File: config.mk
export PLATFORM = ihp-sg13g2
export DESIGN_NAME = vga_sync_gen
export DESIGN_NICKNAME = d
export VERILOG_FILES = /design/src/rtl/vga_pkg.sv /design/src/rtl/pixel_tick_gen.sv /design/src/rtl/vga_sync_gen.sv
export SDC_FILE = /design/constraint.sdc
export NUM_CORES = 1
export LEC_CHECK = 0
export BUFFER_PORTS_ARGS = -buffer_cell sg13g2_buf_2
export CAP_MARGIN = 20
export CORE_MARGIN = 20
export CORE_UTILIZATION = 40
export DETAILED_ROUTE_END_ITERATION = 16
export SETUP_SLACK_MARGIN = 0.4
export SYNTH_ARGS = -nofsm -noshare
export SYNTH_HDL_FRONTEND = slang
export SYNTH_HIERARCHICAL = 1
export SYNTH_SLANG_ARGS = --single-unit
File: constraint.sdc
create_clock -name clk -period 1.9 [get_ports clk]
set_input_delay 0 -clock clk [delete_from_list [all_inputs] [get_ports clk]]
set_output_delay 0 -clock clk [all_outputs]
set_load 0.1 [all_outputs]
File: src/rtl/vga_pkg.sv
// Shared VGA 640x480@60 timing constants and the registered output bundle
// used by the sync generator and the display switch.
package vga_pkg;

  localparam int VGA_H_VISIBLE = 640;
  localparam int VGA_H_FP      = 16;
  localparam int VGA_H_SYNC    = 96;
  localparam int VGA_H_BP      = 48;
  localparam int VGA_H_TOTAL   = VGA_H_VISIBLE + VGA_H_FP + VGA_H_SYNC + VGA_H_BP;

  localparam int VGA_V_VISIBLE = 480;
  localparam int VGA_V_FP      = 10;
  localparam int VGA_V_SYNC    = 2;
  localparam int VGA_V_BP      = 33;
  localparam int VGA_V_TOTAL   = VGA_V_VISIBLE + VGA_V_FP + VGA_V_SYNC + VGA_V_BP;

  localparam int VGA_DIV       = 4;
  localparam int VGA_CNT_W     = 10;

  // Both syncs are active-low for this mode.
  localparam logic VGA_H_SYNC_POL = 1'b0;
  localparam logic VGA_V_SYNC_POL = 1'b0;

  typedef struct packed {
    logic                 h_sync;
    logic                 v_sync;
    logic                 de;
    logic [VGA_CNT_W-1:0] x;
    logic [VGA_CNT_W-1:0] y;
    logic                 pclk_tick;
    logic                 line_start;
    logic                 frame_start;
  } sync_out_t;

  function automatic logic in_window(input logic [VGA_CNT_W-1:0] cnt,
                                     input logic [VGA_CNT_W-1:0] lo,
                                     input logic [VGA_CNT_W-1:0] hi);
    return (cnt >= lo) && (cnt <= hi);
  endfunction

endpackage

File: src/rtl/pixel_tick_gen.sv
// Pixel-rate divider: div counts 0..DIV-1 while enabled; tick marks the
// last system clock of each pixel.
module pixel_tick_gen
  import vga_pkg::*;
#(
  parameter int DIV = VGA_DIV
) (
  input  logic clk,
  input  logic reset,
  input  logic en,
  output logic tick
);

  localparam int              DIV_W    = (DIV > 1) ? $clog2(DIV) : 1;
  localparam logic [DIV_W-1:0] DIV_LAST = DIV_W'(DIV - 1);

  logic [DIV_W-1:0] div;

  always_ff @(posedge clk or negedge reset) begin
    if (!reset) begin
      div <= '0;
    end else if (en) begin
      div <= (div == DIV_LAST) ? '0 : div + DIV_W'(1);
    end
  end

  assign tick = (div == DIV_LAST);

endmodule

File: src/rtl/vga_sync_gen.sv
// VGA raster timing generator: pixel/line counters plus fully registered
// sync, display-enable, coordinate and start-pulse outputs (1-clk latency).
module vga_sync_gen
  import vga_pkg::*;
#(
  parameter int H_VISIBLE = VGA_H_VISIBLE,
  parameter int H_FP      = VGA_H_FP,
  parameter int H_SYNC    = VGA_H_SYNC,
  parameter int H_BP      = VGA_H_BP,
  parameter int V_VISIBLE = VGA_V_VISIBLE,
  parameter int V_FP      = VGA_V_FP,
  parameter int V_SYNC    = VGA_V_SYNC,
  parameter int V_BP      = VGA_V_BP,
  parameter int DIV       = VGA_DIV
) (
  input  logic                 clk,
  input  logic                 reset,
  input  logic                 en,
  output logic                 h_sync,
  output logic                 v_sync,
  output logic                 DE,
  output logic [VGA_CNT_W-1:0] x_pixel,
  output logic [VGA_CNT_W-1:0] y_pixel,
  output logic                 pclk_tick,
  output logic                 line_start,
  output logic                 frame_start
);

  localparam int CW      = VGA_CNT_W;
  localparam int H_TOTAL = H_VISIBLE + H_FP + H_SYNC + H_BP;
  localparam int V_TOTAL = V_VISIBLE + V_FP + V_SYNC + V_BP;

  localparam logic [CW-1:0] H_LAST       = CW'(H_TOTAL - 1);
  localparam logic [CW-1:0] V_LAST       = CW'(V_TOTAL - 1);
  localparam logic [CW-1:0] H_VIS_END    = CW'(H_VISIBLE);
  localparam logic [CW-1:0] V_VIS_END    = CW'(V_VISIBLE);
  localparam logic [CW-1:0] H_SYNC_FIRST = CW'(H_VISIBLE + H_FP);
  localparam logic [CW-1:0] H_SYNC_LAST  = CW'(H_VISIBLE + H_FP + H_SYNC - 1);
  localparam logic [CW-1:0] V_SYNC_FIRST = CW'(V_VISIBLE + V_FP);
  localparam logic [CW-1:0] V_SYNC_LAST  = CW'(V_VISIBLE + V_FP + V_SYNC - 1);

  logic          tick;
  logic          at_zero;
  logic [CW-1:0] h_cnt;
  logic [CW-1:0] v_cnt;
  sync_out_t     out_q;

  pixel_tick_gen #(.DIV(DIV)) u_tick (
    .clk   (clk),
    .reset (reset),
    .en    (en),
    .tick  (tick)
  );

  // at_zero mirrors div == 0: the divider only returns to 0 after a tick edge.
  always_ff @(posedge clk or negedge reset) begin
    if (!reset) begin
      at_zero <= 1'b1;
      h_cnt   <= '0;
      v_cnt   <= '0;
    end else if (en) begin
      at_zero <= tick;
      if (tick) begin
        if (h_cnt == H_LAST) begin
          h_cnt <= '0;
          v_cnt <= (v_cnt == V_LAST) ? '0 : v_cnt + CW'(1);
        end else begin
          h_cnt <= h_cnt + CW'(1);
        end
      end
    end
  end

  always_ff @(posedge clk or negedge reset) begin
    if (!reset) begin
      out_q.h_sync      <= ~VGA_H_SYNC_POL;
      out_q.v_sync      <= ~VGA_V_SYNC_POL;
      out_q.de          <= 1'b0;
      out_q.x           <= '0;
      out_q.y           <= '0;
      out_q.pclk_tick   <= 1'b0;
      out_q.line_start  <= 1'b0;
      out_q.frame_start <= 1'b0;
    end else if (en) begin
      out_q.h_sync      <= in_window(h_cnt, H_SYNC_FIRST, H_SYNC_LAST) ?
                           VGA_H_SYNC_POL : ~VGA_H_SYNC_POL;
      out_q.v_sync      <= in_window(v_cnt, V_SYNC_FIRST, V_SYNC_LAST) ?
                           VGA_V_SYNC_POL : ~VGA_V_SYNC_POL;
      out_q.de          <= (h_cnt < H_VIS_END) && (v_cnt < V_VIS_END);
      out_q.x           <= h_cnt;
      out_q.y           <= v_cnt;
      out_q.pclk_tick   <= at_zero;
      out_q.line_start  <= at_zero && (h_cnt == '0);
      out_q.frame_start <= at_zero && (h_cnt == '0) && (v_cnt == '0);
    end else begin
      // Frozen: levels hold, pulses never stretch across the pause.
      out_q.pclk_tick   <= 1'b0;
      out_q.line_start  <= 1'b0;
      out_q.frame_start <= 1'b0;
    end
  end

  assign h_sync      = out_q.h_sync;
  assign v_sync      = out_q.v_sync;
  assign DE          = out_q.de;
  assign x_pixel     = out_q.x;
  assign y_pixel     = out_q.y;
  assign pclk_tick   = out_q.pclk_tick;
  assign line_start  = out_q.line_start;
  assign frame_start = out_q.frame_start;

endmodule

==> results.txt, run 1 <==
RSZ-0062 raised after global routing = false
Kind of critical path = flop to flop
Vias per cell = 6.059
First-pass GRT wire length = 9604 um
Post-CTS sizing = 0
Synth Area per Inst = 21.64 sq um
Max stage delay cell, worst path = and4_1
Least-Margin Pin Slew = 0.2691 ns
CP Cell Sequence = and2_1 -> and4_1 -> and4_1 -> buf_1 -> nand2_1 -> xnor2_1
Power Density = 539.3 nW/um^2
Mapped cell area = 3961 sq um
Slew Viols, Final = 0
DR iter-0 viols = 71
Die span in y = 139.5 um
Bufs and invs on worst path = 1
Synth cell types = 29
DRC = 0
N_taps = 0
Final ANT Viol Nets = 0
Share of layout cells above drive strength 1 = 0.1695
Status = finished, final reports clean
Maximum single-stage delay on the critical path = 0.27 ns
Reg clk slew, reported paths = 0.05 ns
Peak VDD IR = 4.781 mV
Worst path required time = 2.01 ns
Layout overhead on the synthesized area = 11.64%
Final wirelength = 5949 um
Wire per inst = 25.21 um
Most common cell after layout, fill and taps aside = dfrbpq_1
Largest net degree at the start of global routing = 9
CTS tree = built
Setup TNS = 0 ns
Period utilisation layout = 0.7088
Final-report hold violation count = 0
Inserted Clock Buffers = 9
Pre-antenna DRT Iters = 4
Most frequent cells in the layout = 49 x dfrbpq_1, 28 x buf_2, 21 x mux2_1
Arrival @ worst endpoint = 1.46 ns
IO Count = 29
Total number of vias = 1430
Clk sinks = 49
CORE AREA = 9344 sq um
Crit start category = flop
Clock skew = 0.004536 ns
Leak pwr = 0.3286 uW
Critical path capture point type = flop
H-tree levels = 3
Number of diodes = 0
CP dominant cell by count = and4_1
#FFs+latches synth = 49
Max_cap viols = 0
Crit path time final = 1.347 ns
Clock tree buffer depth = 2
Max frequency = 0.7426 GHz
Layout net count = 234
Syn Nets = 186
Final GP Congestion = 0.4841
Remaining Overflow, GRT = 0
Setup-failing EPs final = 0
Initial antenna violation count = 0
Synthesis Warnings = 4
Total Routing Usage GR = 0.04424
Crit path max fanout = 8
Crit-path leading delay family = simple AND/OR/NAND/NOR gates
Die W = 139.5 um
Vias in the first global route = 1562
Sequential-to-total area share from yosys stat = 0.6061
Detailed Place HPWL = 4304 um
Synthesized instance count = 183
Die area = 19460 sq um
Clock Tree Root = buf_4
Fillers = 537
Final core utilization = 0.4732
Max-fanout violation count = 0
Initial Util = 0.4239
Tightest Hold Check Type = flop to flop
Buffers on Ports = 28
FP Rows = 25
Slew HR = 0.8927
Clk Latency, worst-skew pair = 0.23 ns
flip-flops by register name (all words and copies together), names as in the netlist:
signal / count
v_sync: 1
DE: 1
line_start: 1
v_cnt: 10
h_sync: 1
at_zero: 1
u_tick/div: 2
h_cnt: 10
x_pixel: 10
y_pixel: 10
frame_start: 1
pclk_tick: 1
stage by stage:
stage / setup WS [ns] / cells / instance area (sq um) / power (uW) / hold slack [ns]
after floorplan: 0.7468 / 183 / 3961 / 1911 / 0.07319
after global placement: 0.5932 / 218 / 4220 / 1995 / 0.1925
after detailed placement: 0.5537 / 218 / 4220 / 1995 / 0.1888
after CTS: 0.5522 / 236 / 4422 / 2406 / 0.2652
after global routing: 0.4359 / 236 / 4422 / 2475 / 0.2842
final: 0.5533 / 236 / 4422 / 2385 / 0.2601
where the power goes:
part / internal (uW) / total (uW) / switching (uW)
clock: 186 / 411 / 225
combinational: 111 / 361 / 251
sequential: 1550 / 1610 / 64.8
total: 1840 / 2380 / 540
worst reg2reg max path, stage by stage (launching register included):
cell and delay (ns):
dfrbpq_1 0.21, and2_1 0.13, and4_1 0.25, and4_1 0.27, buf_1 0.19, nand2_1 0.09
xnor2_1 0.09
cell type report:
class	count	area, sq um	share of cell area
clock inverter	7	38.10	0.008617
clock buffer	9	130.6	0.02954
timing repair buffer	47	410.1	0.09274
inverter	7	38.10	0.008617
multi-input combinational	117	1404	0.3176
sequential	49	2400	0.5429
kinds of logic after synthesis:
logic type,synth area share
simple gates,0.1654
flops,0.6061
mux,0.09620
buf+inv,0.03940
xor+xnor,0.05864
compound gates,0.03434
layer usage:
| metal | routed length [um] | up-vias | GRT usage |
|---|---|---|---|
| Metal4 | 145 | 0 | 0 |
| Metal5 | 0 | - | 0 |
| Metal2 | 3039 | 637 | 0.1067 |
| Metal3 | 2764 | 16 | 0.07409 |
| Metal1 | - | 777 | - |
Yosys cell counts:
cell type / number / area [sq um]
nand2_2: 1 / 10.89
nand3b_1: 2 / 25.40
a22oi_1: 2 / 21.70
nand4_1: 6 / 65.32
nor3_1: 4 / 36.29
mux2_1: 21 / 381.0
o21ai_1: 5 / 45.36
dfrbpq_1: 49 / 2400
buf_4: 1 / 14.52
buf_8: 2 / 47.17
nor4_1: 2 / 21.77
and3_1: 3 / 38.10
inv_1: 7 / 38.10
a221oi_1: 1 / 14.52
nor3_2: 1 / 16.33
and2_1: 10 / 90.72
nand3_1: 11 / 99.79
nor2_1: 6 / 43.55
buf_2: 3 / 27.22
or4_1: 1 / 14.52
and4_1: 6 / 87.09
xnor2_1: 13 / 188.7
nor2b_1: 1 / 9.072
buf_1: 4 / 29.03
nand2_1: 9 / 65.32
a21oi_1: 6 / 54.43
and3_2: 1 / 12.70
xor2_1: 3 / 43.55
nand2b_1: 2 / 18.14
path summary, 6_finish.rpt:
path | to | slack [ns] | startpoint | depth (start not counted)
setup / recovery | v_cnt[1] | 0.55 | u_tick/div[0] | 6
hold / removal | pclk_tick | 0.26 | at_zero | 1
setup reg to reg | v_cnt[1] | 0.55 | u_tick/div[0] | 6
hold reg to reg | pclk_tick | 0.26 | at_zero | 1
max in group asynchronous | x_pixel[3] | 1.07 | reset | 4
min in group asynchronous | y_pixel[0] | 0.32 | reset | 2
timing repair:
| item | 4_1_cts | 5_1_grt |
|---|---|---|
| hold buffers | 2 | 0 |
| endpoints found under the hold margin | 3 | 0 |
| setup buffers | 0 | 0 |
No activity file was read; power rests on OpenSTA's default activity.
==> run 2: changes to the inputs <==
Settings changed: ABC_AREA set to 1.
Clock period 1.9 ns to 1.4 ns, I/O delays scaled along.
==> results.txt, run 2 <==
Max-fanout violation count = 0 (unchanged)
Status = finished, final reports clean
DRC = 0 (unchanged)
Logic pwr share = 0.196 (+0.045)
Sequential-to-total area share from yosys stat = 0.6000 (-0.006058)
Clk sinks = 49 (unchanged)
Peak VDD IR = 5.823 mV (+22%)
Switch Pwr = 888.2 uW (+64%)
R2r setup slk = 0.32 ns (-0.23 ns)
Metal3 wire len = 3283 um (+19%)
Vias in the first global route = 1790 (+15%)
Synth top cells by count = 49 x dfrbpq_1, 32 x nand2_1, 28 x nor2_1, 24 x inv_1, 21 x a21oi_1
Maximum single-stage delay on the critical path = 0.20 ns (-0.07 ns)
Placed Area = 4336 sq um (+2.8%)
Worst path required time = 1.52 ns (-0.49 ns)
Arrival @ worst endpoint = 1.20 ns (-0.26 ns)
Slew HR = 0.9110 (+0.01834)
Finished Layout Cells = 316 (+34%)
Share of layout cells above drive strength 1 = 0.2595 (+0.09000)
Crit start category = flop
Die W = 140.0 um (+0.36%)
Max stage delay cell, worst path = dfrbpq_2
IO Count = 29 (unchanged)
Crit path max fanout = 3 (-5)
Slew Viols, Final = 0 (unchanged)
Final core utilization = 0.5181 (+0.04487)
FP Rows = 25 (unchanged)
Count leader, synth = dfrbpq_1
Total Routing Usage GR = 0.05085 (+0.006606)
Detailed Place HPWL = 4950 um (+15%)
CP Cell Sequence = nand2_2 -> inv_2 -> nand2_2 -> nor2_2 -> nand3_1 -> buf_4 -> inv_4 -> buf_1 -> buf_1 -> nand2_1 -> xnor2_1
Bufs and invs on worst path = 5 (+4)
N_taps = 0 (unchanged)
Wire per inst = 22.55 um (-11%)
Crit-path leading delay family = simple AND/OR/NAND/NOR gates
Inst Count DP = 270 (+24%)
Power Density = 707.9 nW/um^2 (+31%)
Reg clk slew, reported paths = 0.05 ns (about the same)
Tightest Hold Check Type = input pin to flop
Remaining Overflow, GRT = 0 (unchanged)
First-pass GRT wire length = 11020 um (+15%)
Synthesized instance count = 230 (+26%)
Buffers on Ports = 28 (unchanged)
Metal2 wire length = 3776 um (+24%)
Mapped cell area = 4001 sq um (+1.0%)
Least-Margin Pin Slew = 0.2231 ns (-0.04598 ns)
Initial Util = 0.4240 (about the same)
Synth Area per Inst = 17.39 sq um (-20%)
Clk Latency, worst-skew pair = 0.24 ns (about the same)
Leak pwr = 0.3119 uW (-5.1%)
Net Sw Frac = 0.2567 (+0.03011)
Metal4 WL = 68 um (-53%)
Pre-CTS setup slack = 0.1329 ns (-0.4209 ns)
Synth cell types = 28 (-3.4%)
Top cell type's share of synthesized area = 0.6000 (-0.006058)
CTS tree = built
Clock skew = 0.003362 ns (-0.001174 ns)
Fillers = 523 (-2.6%)
Die area = 19600 sq um (+0.72%)
H-tree levels = 3 (unchanged)
Final GP Congestion = 0.4927 (+1.8%)
Largest net degree at the start of global routing = 9 (unchanged)
Register Area = 2422 sq um (+0.91%)
Seq pwr share = 0.641 (-0.035)
Layout overhead on the synthesized area = 22.18%
Vias per cell = 5.677 (-6.3%)
Most frequent cells in the layout = 38 x buf_1, 37 x dfrbpq_1, 32 x buf_2
Syn Nets = 233 (+25%)
Clock share of power = 0.163 (-0.009)
Most common cell after layout, fill and taps aside = buf_1
Kind of critical path = flop to flop
Critical path capture point type = flop
Max_cap viols = 0 (unchanged)
Main synth FF type = dfrbpq_1
Area of the multi-input gates = 1453 sq um (+3.5%)
Layout net count = 314 (+34%)
DR iter-0 viols = 62 (-13%)
Initial antenna violation count = 0 (unchanged)
Period utilisation layout = 0.7690 (+0.06018)
Total number of vias = 1794 (+25%)
Synthesis Warnings = 4 (unchanged)
Final WS setup = 0.3235 ns (-0.2299 ns)
Largest cells by area after synthesis = dfrbpq_1 60%, nand2_1 5.8%, nor2_1 5.1%
Final instance area = 4888 sq um (+11%)
Clock Tree Root = buf_4
Crit path time final = 1.077 ns (-0.2701 ns)
Final ANT Viol Nets = 0 (unchanged)
Inserted Clock Buffers = 9 (unchanged)
RSZ-0062 raised after global routing = true
Pre-antenna DRT Iters = 4 (unchanged)
CORE AREA = 9435 sq um (+0.97%)
Final-report hold violation count = 0 (unchanged)
Die span in y = 140.0 um (+0.36%)
Setup-failing EPs final = 0 (unchanged)
Leading area contributor after synthesis = dfrbpq_1
Max frequency = 0.9289 GHz (+25%)
Setup TNS = 0 ns (unchanged)
#FFs+latches synth = 49 (unchanged)
Number of diodes = 0 (unchanged)
Clock tree buffer depth = 2 (unchanged)
P_int = 2572 uW (+39%)
Final wirelength = 7127 um (+20%)
run 2: changes by cell type in the layout (fill, tap and decap cells not counted), moves of 12 or more:
cell	delta
dfrbpq_2	+12
buf_1	+21
a21oi_1	+13
dfrbpq_1	-12
mux2_1	-18
nand2_1	+20
inv_1	+15
nor2_1	+18
run 2: worst paths after layout:
check	start	endpoint	cells after the start
max in group asynchronous	reset	x_pixel[7]	4
setup / recovery	u_tick/div[1]	h_cnt[7]	11
min in group asynchronous	reset	v_cnt[1]	2
hold reg to reg	at_zero	pclk_tick	1
setup reg to reg	u_tick/div[1]	h_cnt[7]	11
hold / removal	en	h_cnt[0]	4
run 2: power groups by stage:
stage / clock network, uW / registers [uW] / logic, uW
6_report: 564 / 2220 / 679
2_1_floorplan: 0 / 2500 / 177
5_1_grt: 628 / 2230 / 719
4_1_cts: 579 / 2210 / 660
3_3_place_gp: 0 / 2240 / 586
3_5_place_dp: 0 / 2240 / 584
run 2: stage by stage:
stage | total power, uW | hold slack [ns]
4_1_cts | 3453 | 0.04673
3_5_place_dp | 2826 | 0.2316
3_3_place_gp | 2823 | 0.2333
5_1_grt | 3577 | 0.06270
6_report | 3460 | 0.07174
2_1_floorplan | 2674 | 0.07323
run 2: repair_timing:
action	in CTS	in global routing
endpoints found under the hold margin	3	0
setup buffers	19	10
hold buffers	1	0
gates resized for setup	17	14
endpoints found under the setup margin	15	19
pin swaps	9	11
run 2: cell type report:
class,instances,area share
clock inverter,7,0.007795
sequential,49,0.4955
multi-input combinational,149,0.2973
timing repair buffer,76,0.1414
inverter,26,0.03118
clock buffer,9,0.02673
run 2: cell families (layout without fill, tap and decap cells):
| family | after synthesis | in the layout | synth area share |
|---|---|---|---|
| XOR/XNOR | 12 | 12 | 0.04354 |
| buffers and inverters | 32 | 118 | 0.05215 |
| multiplexers | 3 | 3 | 0.01361 |
| flip-flops | 49 | 49 | 0.6000 |
| AO/OA/AOI/OAI | 32 | 32 | 0.07347 |
| AND/OR/NAND/NOR | 102 | 102 | 0.2172 |
run 2: routing by layer:
layer	GRT usage	share of wire	up-vias
Metal4	0	0.0095	0
Metal1	-	-	963
Metal3	0.08423	0.46	16
Metal5	0	0	-
Metal2	0.1239	0.53	815
run 2: worst min-delay path, delay by kind of cell:
| family | cells | cell delay (ns) |
|---|---|---|
| xor gates and xnor gates | 1 | 0.06 |
| and+or+nand+nor | 1 | 0.05 |
| buffers and inverters | 2 | 0.16 |
==> run 3: changes to the inputs <==
Clock period 1.4 ns to 0.9 ns, I/O delays scaled along.
==> results.txt, run 3 (synthesis results as in run 2) <==
Initial Util = 0.4240 (unchanged)
Clock skew = 0.004010 ns (+0.0006480 ns)
Total Routing Usage GR = 0.06455 (+0.01370)
Final WS setup = -0.2331 ns (-0.5566 ns)
Inst Count DP = 312 (+16%)
Slew HR = 0.9165 (+0.005533)
Final ANT Viol Nets = 0 (unchanged)
Leak pwr = 0.2344 uW (-25%)
Clk Latency, worst-skew pair = 0.23 ns (about the same)
FP Rows = 25 (unchanged)
Status = finished, violations left
Layout net count = 382 (+22%)
Clk sinks = 49 (unchanged)
Layout overhead on the synthesized area = 79.27%
Crit path time final = 1.133 ns (+0.05661 ns)
Power Density = 917.2 nW/um^2 (+30%)
Initial antenna violation count = 0 (unchanged)
Remaining Overflow, GRT = 0 (unchanged)
Die span in y = 140.0 um (unchanged)
RR Endpoint = h_cnt[9]
Setup TNS = -2.945 ns (-2.945 ns)
Min-delay src = en
Crit start category = flop
Peak VDD IR = 12.35 mV (+110%)
Buffers on Ports = 28 (unchanged)
Vias per cell = 5.432 (-4.3%)
FF-to-FF Start = u_tick/div[0]
CORE AREA = 9435 sq um (unchanged)
Critical path capture point type = flop
Clock Tree Root = buf_4
Wire per inst = 25.62 um (+14%)
RSZ-0062 raised after global routing = true
Min-Delay Endpoint = u_tick/div[0]
Worst path required time = 1.01 ns (-0.51 ns)
Period utilisation layout = 1.259 (+0.4901)
Die area = 19600 sq um (unchanged)
Final-report hold violation count = 0 (unchanged)
CTS tree = built
IO Count = 29 (unchanged)
Least-Margin Pin Slew = 0.2092 ns (-0.01387 ns)
Max_cap viols = 0 (unchanged)
Total number of vias = 2086 (+16%)
Die W = 140.0 um (unchanged)
Setup-failing EPs final = 17 (+17)
R2r setup slk = -0.23 ns (-0.56 ns)
Most common cell after layout, fill and taps aside = buf_1
DRC = 0 (unchanged)
Vias in the first global route = 2061 (+15%)
First-pass GRT wire length = 13950 um (+27%)
Slew Viols, Final = 0 (unchanged)
DR iter-0 viols = 143 (+130%)
Share of layout cells above drive strength 1 = 0.6120 (+0.3525)
Arrival @ worst endpoint = 1.24 ns (+0.04 ns)
Reg clk slew, reported paths = 0.05 ns (about the same)
H-tree levels = 3 (unchanged)
N_taps = 0 (unchanged)
Tightest Hold Check Type = input pin to flop
Largest net degree at the start of global routing = 9 (unchanged)
Reg2reg path depth = 11 (unchanged)
Max frequency = 0.8825 GHz (-5.0%)
Kind of critical path = flop to flop
Fillers = 348 (-33%)
Cells on Worst Hold Path = 3 (-1)
Crit path max fanout = 3 (unchanged)
Pre-antenna DRT Iters = 5 (+1)
Clock tree buffer depth = 2 (unchanged)
Most frequent cells in the layout = 46 x buf_1, 42 x dfrbpq_2, 37 x buf_2
Number of diodes = 0 (unchanged)
Detailed Place HPWL = 5450 um (+10%)
Pre-CTS setup slack = -0.1435 ns (-0.2764 ns)
Final GP Congestion = 0.4869 (-1.2%)
Final wirelength = 9839 um (+38%)
Failing checks = negative setup slack
Finished Layout Cells = 384 (+22%)
Max-fanout violation count = 0 (unchanged)
CP Launch Point = u_tick/div[0]
Inserted Clock Buffers = 9 (unchanged)
==> run 3: changes by cell type in the layout (fill, tap and decap cells not counted), sizes merged <==
cell | before | now
buf | 84 | 152
==> run 3: area by class of cell <==
| cell class | count | area, sq um | share of cell area |
|---|---|---|---|
| repair buffers | 144 | 2587 | 0.3607 |
| flip-flops and latches | 49 | 2477 | 0.3453 |
| multi-input cells | 149 | 1671 | 0.2330 |
| inverters | 26 | 268.5 | 0.03744 |
| clock buffers | 9 | 130.6 | 0.01821 |
| clock inverters | 7 | 38.10 | 0.005312 |
==> run 3: how the worst max path moves through the flow <==
stage / endpoint / slack (ns) / cells after the start
after floorplan: h_cnt[9] / -0.15 / 10
after global placement: h_cnt[9] / -0.09 / 11
after detailed placement: h_cnt[9] / -0.14 / 11
after CTS: h_cnt[9] / -0.14 / 11
after global routing: h_cnt[9] / -0.29 / 11
final: h_cnt[9] / -0.23 / 11
==> run 3: critical path: stages, from the launching register on <==
cell and delay (ns):
dfrbpq_2 0.20, nand2_2 0.05, inv_2 0.04, nand2_2 0.06, nor2_2 0.07, nand3_1 0.12
buf_4 0.12, inv_4 0.03, nand3_1 0.14, nor2b_2 0.10, nor2_2 0.05, nor2_1 0.05
==> run 3: power breakdown <==
part | switching, uW | total, uW | internal, uW
clock | 496 | 888 | 392
sequential | 216 | 3560 | 3350
combinational | 986 | 2130 | 1140
total | 1700 | 6580 | 4880
==> run 3: per-layer routing <==
layer | GRT usage | up-vias | wire length (um)
Metal1 | - | 1099 | -
Metal2 | 0.1755 | 942 | 5850
Metal3 | 0.09323 | 45 | 3750
Metal4 | 0 | 0 | 238
Metal5 | 0 | - | 0
==> run 3: stage by stage <==
stage / area [sq um] / utilization / hold WS (ns) / total power [uW]
2_1_floorplan: 4191 / - / 0.07323 / 4234
3_3_place_gp: 4868 / 0.5160 / 0.2200 / 4619
3_5_place_dp: 4868 / 0.5160 / 0.2188 / 4631
4_1_cts: 6721 / 0.7123 / 0.04084 / 6264
5_1_grt: 7172 / 0.7602 / 0.04248 / 6819
6_report: 7172 / 0.7602 / 0.05664 / 6578
==> run 3: what timing repair did <==
item / in CTS / in global routing
setup buffers: 37 / 18
cloned: 0 / 0
pin swaps: 22 / 13
endpoints found under the hold margin: 3 / 0
hold buffers: 1 / 0
gates resized for setup: 185 / 56
endpoints found under the setup margin: 73 / 74
